<file path="config.mk">
export PLATFORM = asap7
export DESIGN_NAME = alu_req_arbiter
export DESIGN_NICKNAME = d
export VERILOG_FILES = /design/src/rtl/alu_ctrl_pkg.sv /design/src/rtl/rr_pick.sv /design/src/rtl/alu_req_arbiter.sv
export SDC_FILE = /design/constraint.sdc
export NUM_CORES = 1
export LEC_CHECK = 0
export BUFFER_PORTS_ARGS = -buffer_cell BUFx2_ASAP7_75t_R
export CAP_MARGIN = 10
export CELL_PAD_IN_SITES_DETAIL_PLACEMENT = 0
export CELL_PAD_IN_SITES_GLOBAL_PLACEMENT = 1
export CORE_AREA = 1 1 11.1 11.3
export CORNER = BC
export DETAILED_ROUTE_END_ITERATION = 7
export DIE_AREA = 0 0 12.1 12.3
export GPL_TIMING_DRIVEN = 0
export PLACE_DENSITY = 0.93
export SLEW_MARGIN = 40
export SYNTH_ARGS = -nofsm -noshare
export SYNTH_HDL_FRONTEND = slang
export SYNTH_SLANG_ARGS = --single-unit
</file>
<file path="constraint.sdc">
# times in ps, capacitances in fF
create_clock -name clk -period 470 [get_ports clk]
set_input_delay 23.5 -clock clk [delete_from_list [all_inputs] [get_ports clk]]
set_output_delay 23.5 -clock clk [all_outputs]
set_load 3 [all_outputs]
</file>
<file path="src/rtl/alu_ctrl_pkg.sv">
// rtl/alu_ctrl_pkg.sv - shared op codes, flag indices and FSM state type for the ALU arbiter
package alu_ctrl_pkg;

    localparam logic [1:0] OP_ADD = 2'b00;
    localparam logic [1:0] OP_SUB = 2'b01;
    localparam logic [1:0] OP_2   = 2'b10;
    localparam logic [1:0] OP_3   = 2'b11;

    localparam int FLG_OVF = 4;
    localparam int FLG_PAR = 3;
    localparam int FLG_GT  = 2;
    localparam int FLG_EQ  = 1;
    localparam int FLG_LT  = 0;
    localparam int FLAGW   = 5;

    typedef enum logic [1:0] {
        IDLE = 2'd0,
        EXEC = 2'd1,
        RESP = 2'd2
    } alu_arb_state_t;

endpackage

</file>
<file path="src/rtl/rr_pick.sv">
// rtl/rr_pick.sv - combinational round-robin picker: first set bit at or after last+1, wrapping
module rr_pick #(
    parameter  int N  = 4,
    localparam int IW = $clog2(N)
) (
    input  logic [N-1:0]  req,
    input  logic [IW-1:0] last,
    output logic          any,
    output logic [IW-1:0] idx
);

    // Walk from the lowest-priority slot (last itself) up to last+1 so the
    // nearest candidate after last overwrites the earlier ones.
    always_comb begin
        any = 1'b0;
        idx = '0;
        for (int k = N; k >= 1; k--) begin
            if (req[(int'(last) + k) % N]) begin
                any = 1'b1;
                idx = IW'((int'(last) + k) % N);
            end
        end
    end

endmodule

</file>
<file path="src/rtl/alu_req_arbiter.sv">
// rtl/alu_req_arbiter.sv - round-robin sharing of one combinational ALU among NREQ requesters
module alu_req_arbiter
    import alu_ctrl_pkg::*;
#(
    parameter  int NREQ   = 4,
    parameter  int DW     = 8,
    parameter  int SETTLE = 1,
    localparam int IDW    = $clog2(NREQ)
) (
    input  logic                 clk,
    input  logic                 rst_n,
    input  logic [NREQ-1:0]      req_valid,
    output logic [NREQ-1:0]      req_ready,
    input  logic [NREQ*DW-1:0]   req_a,
    input  logic [NREQ*DW-1:0]   req_b,
    input  logic [NREQ*2-1:0]    req_op,
    output logic                 rsp_valid,
    input  logic                 rsp_ready,
    output logic [IDW-1:0]       rsp_id,
    output logic [DW-1:0]        rsp_y,
    output logic [FLAGW-1:0]     rsp_flags,
    output logic [DW-1:0]        alu_a,
    output logic [DW-1:0]        alu_b,
    output logic [1:0]           alu_op,
    input  logic [DW-1:0]        alu_y,
    input  logic [FLAGW-1:0]     alu_flags,
    output logic                 busy
);

    alu_arb_state_t state;
    logic [3:0]     cnt;
    logic [IDW-1:0] last_grant;
    logic           pick_any;
    logic [IDW-1:0] pick_idx;

    rr_pick #(.N(NREQ)) u_pick (
        .req  (req_valid),
        .last (last_grant),
        .any  (pick_any),
        .idx  (pick_idx)
    );

    // Accept is combinational and only in IDLE; gated by rst_n so a held
    // reset never shows a grant.
    assign req_ready = (rst_n && state == IDLE && pick_any)
                     ? (NREQ'(1) << pick_idx) : '0;

    always_ff @(posedge clk or negedge rst_n) begin
        if (!rst_n) begin
            state      <= IDLE;
            cnt        <= '0;
            last_grant <= IDW'(NREQ - 1);
            alu_a      <= '0;
            alu_b      <= '0;
            alu_op     <= '0;
            rsp_valid  <= 1'b0;
            rsp_id     <= '0;
            rsp_y      <= '0;
            rsp_flags  <= '0;
            busy       <= 1'b0;
        end else begin
            case (state)
                IDLE: begin
                    if (pick_any) begin
                        alu_a  <= req_a[int'(pick_idx)*DW +: DW];
                        alu_b  <= req_b[int'(pick_idx)*DW +: DW];
                        alu_op <= req_op[int'(pick_idx)*2 +: 2];
                        rsp_id <= pick_idx;
                        cnt    <= 4'(SETTLE - 1);
                        busy   <= 1'b1;
                        state  <= EXEC;
                    end
                end
                EXEC: begin
                    if (cnt == 4'd0) begin
                        rsp_y     <= alu_y;
                        rsp_flags <= alu_flags;
                        rsp_valid <= 1'b1;
                        state     <= RESP;
                    end else begin
                        cnt <= cnt - 4'd1;
                    end
                end
                RESP: begin
                    // Pointer moves only once the response is consumed.
                    if (rsp_ready) begin
                        rsp_valid  <= 1'b0;
                        last_grant <= rsp_id;
                        busy       <= 1'b0;
                        state      <= IDLE;
                    end
                end
                default: state <= IDLE;
            endcase
        end
    end

endmodule
</file>
==> flow_metrics.env <==
export IMPL_slew_headroom=0.512
export IMPL_port_buffer_count=129
export IMPL_clk_pin_slew_worst_paths_ps=32
export IMPL_wl_m2_um=397
export IMPL_wl_m4_um=100
export IMPL_critical_path_top_delay_family="buffers and inverters"
export IMPL_peakVddDrop_mv=5.26
export IMPL_rsz0062_at_grt="no"
export IMPL_syn_avg_cell_area_um2=0.136
export IMPL_critPathKind="reg -> out"
export IMPL_cp_required_ps=447
export IMPL_synthCells=297
export IMPL_cp_start_kind="register"
export IMPL_track_usage=0.0893
export IMPL_tritoncts="built"
export IMPL_dr_pass1_iters=4
export IMPL_routed_via_density=6.26
export IMPL_dieArea_um2=149
export IMPL_io_pins=131
export IMPL_crit_buf_inv=4
export IMPL_worstPathCellList="BUFx3 > INVx1 > OR3x1 > OA211x2 > BUFx2 > NOR2x1 > AND3x1 > BUFx2"
export IMPL_hold_path_class="in -> reg"
export IMPL_core_area_um2=100
export IMPL_yosysWarnings=1
export IMPL_combPwrFrac=0.632
export IMPL_finalCriticalPeriod_ps=268
export IMPL_crit_arrival_ps=244
export IMPL_syn_area_um2=40.5
export IMPL_hold_viol_final=0
export IMPL_drtIter0Drc=122
export IMPL_cts_root_buf="BUFx2"
export IMPL_final_nets=604
export IMPL_grt_max_degree=48
export IMPL_critical_path_max_stage_delay_ps=43
export IMPL_status="complete, no violations"
export IMPL_setup_tns_final_ps=0
export IMPL_die_w_um=12.1
export IMPL_grt_pass1_wl_um=1730
export IMPL_fmax_mhz=3740
export IMPL_cts_resized=0
export IMPL_async_flop_share=1.00
export IMPL_crit_slowest_cell="DFFASRHQNx1"
export IMPL_drv_cap=0
export IMPL_seqPwrFrac=0.285
export IMPL_synth_ff_type="DFFASRHQNx1"
export IMPL_vias=3676
export IMPL_cts_buffers=5
export IMPL_wirelength_um=1080
export IMPL_post_route_drc_count=0
export IMPL_drive_above_1_share=0.450
export IMPL_cp_max_fo=7
export IMPL_worstSetupEndpointType="primary output"
export IMPL_grt_pass1_vias=3552
export IMPL_dpl_hpwl_um=835
export IMPL_finalSetupViolCount=0
export IMPL_diodes=0
export IMPL_overflow=0
export IMPL_cts_buffer_depth=2
export IMPL_tightest_slew_ps=156
export IMPL_skew_ps=3.95
export IMPL_h_tree_depth=2
export IMPL_p_sw_uw=437
export IMPL_drtAntennaViolNets=0
export IMPL_power_leakage_uw=0.0272
export IMPL_clk_latency_ps=42
export IMPL_die_y_um=12.3
export IMPL_switching_share=0.443
export IMPL_fill_cells=565
export IMPL_intPower_uw=550
export IMPL_slew_violations=0
export IMPL_power_density_mw_per_mm2=17200
export IMPL_cpMostUsedCell="BUFx2"
export IMPL_gp_congestion=0.547
export IMPL_start_util=0.404
export IMPL_power_uw=987
export IMPL_post_route_period_util=0.569
export IMPL_cts_sinks=43
export IMPL_rows=37
export IMPL_wl_per_cell_um=1.85
export IMPL_synth_seq_area_share=0.402
export IMPL_power_share_clock=0.083
export IMPL_yosysUniqueCellTypes=29
export IMPL_synthToLayoutAreaGrowth_pct=41.6
export IMPL_wl_m3_um=508
export IMPL_synth_seq_cells=43
## synthesized netlist by cell type (2+ instances only)
library cell	n	area, um2
AND2x2	20	1.75
BUFx3	8	0.700
OAI22x1	6	0.875
BUFx2	9	0.656
AOI22x1	13	1.90
AO32x1	6	0.700
AO221x1	2	0.292
DFFASRHQNx1	43	16.3
INVx1	46	2.01
BUFx6f	3	0.437
AOI21x1	3	0.350
OA22x2	5	0.729
AND4x1	2	0.204
AND3x1	7	0.612
OR3x1	5	0.437
OAI21x1	3	0.350
AO21x1	38	3.32
OA211x2	3	0.350
NOR2x1	4	0.350
AOI221x1	14	2.86
OA21x2	5	0.510
NAND2x1	45	3.94
## timing repair
item | in CTS | in global routing
hold buffers | 27 | 10
endpoints found under the setup margin | 0 | 0
setup buffers | 0 | 0
endpoints found under the hold margin | 14 | 10
## cell type report
| class | count | area (um2) | share of cell area |
|---|---|---|---|
| Tap cell | 74 | 2.16 | 0.0376 |
| Sequential cell | 43 | 16.3 | 0.284 |
| Tie cell | 43 | 1.88 | 0.0328 |
| Clock buffer | 6 | 0.598 | 0.0104 |
| Timing Repair Buffer | 166 | 12.1 | 0.211 |
| Clock inverter | 2 | 0.175 | 0.00305 |
| Buffer | 21 | 1.91 | 0.0333 |
| Multi-Input combinational cell | 186 | 20.2 | 0.353 |
| Inverter | 46 | 2.01 | 0.0351 |
## worst paths after layout
kind	from	to	slack, ps	cells past startpoint
min in group asynchronous	rst_n	rsp_flags[1]	6	1
setup / recovery	last_grant[1]	req_ready[3]	202	8
hold reg to reg	alu_a[4]	alu_a[4]	38	1
max in group asynchronous	rst_n	last_grant[1]	403	1
hold / removal	alu_flags[1]	rsp_flags[1]	3	3
setup reg to reg	last_grant[1]	alu_a[6]	244	8
## registers in the layout, summed over array words and instances, names as in the netlist
register and count:
rsp_y 8, alu_op 2, cnt 4, rsp_valid 1, rsp_id 2, rsp_flags 5, state 2, alu_b 8
busy 1, last_grant 2, alu_a 8
## worst min-delay path, stage by stage
cell and delay [ps]:
BUFx2 11, AND2x2 14, AO21x1 12
## stage by stage
step,utilization,cell area [um2],worst slack (ps),hold slack (ps),std cells
floorplan,-,42.3,272,-2.29,339
global placement,0.537,53.9,253,38.2,542
detailed placement,0.537,53.9,252,38.5,542
CTS,0.565,56.6,202,1.21,577
global route,0.572,57.4,194,0.248,587
finish,0.572,57.4,202,3.16,587
## power by group through the flow
stage                     registers (uW)  clock network (uW)  logic (uW)
final                                281                82.3         624
after global routing                 285                86.6         654
after CTS                            281                82.9         624
after detailed placement             286                   0         597
after global placement               285                   0         591
after floorplan                      281                   0         460
## logic make-up (layout without fill, tap and decap cells)
logic type             Yosys count  in the layout  share of synthesized area
AO/OA/AOI/OAI                  100            100                      0.309
flip-flops                      43             43                      0.402
AND/OR/NAND/NOR                 86             86                      0.190
buffers and inverters           67            241                     0.0968
other                            1             43                    0.00108
## cells in the final DEF, fill, tap and decap left out, drive strengths merged
master / n
AOI221: 14
OAI22: 6
OAI21: 3
OA211: 3
AND3: 7
TIEHI: 43
AND4: 2
AOI21: 3
AO32: 6
AO21: 38
BUF: 193
NAND2: 45
AND2: 20
NAND3: 1
DFFASRHQN: 43
OR2: 2
OR3: 5
AO22: 1
OA21: 5
OA22: 5
AO221: 3
INV: 48
NOR2: 4
AOI22: 13
## per-layer routing
metal / global-route usage / share of wire
M7: 0 / 0
M6: 0 / 0
M2: 0.204 / 0.37
M5: 0.0405 / 0.072
M3: 0.172 / 0.47
M4: 0.0229 / 0.092
Note: power is estimated with default switching activity, not from simulation.
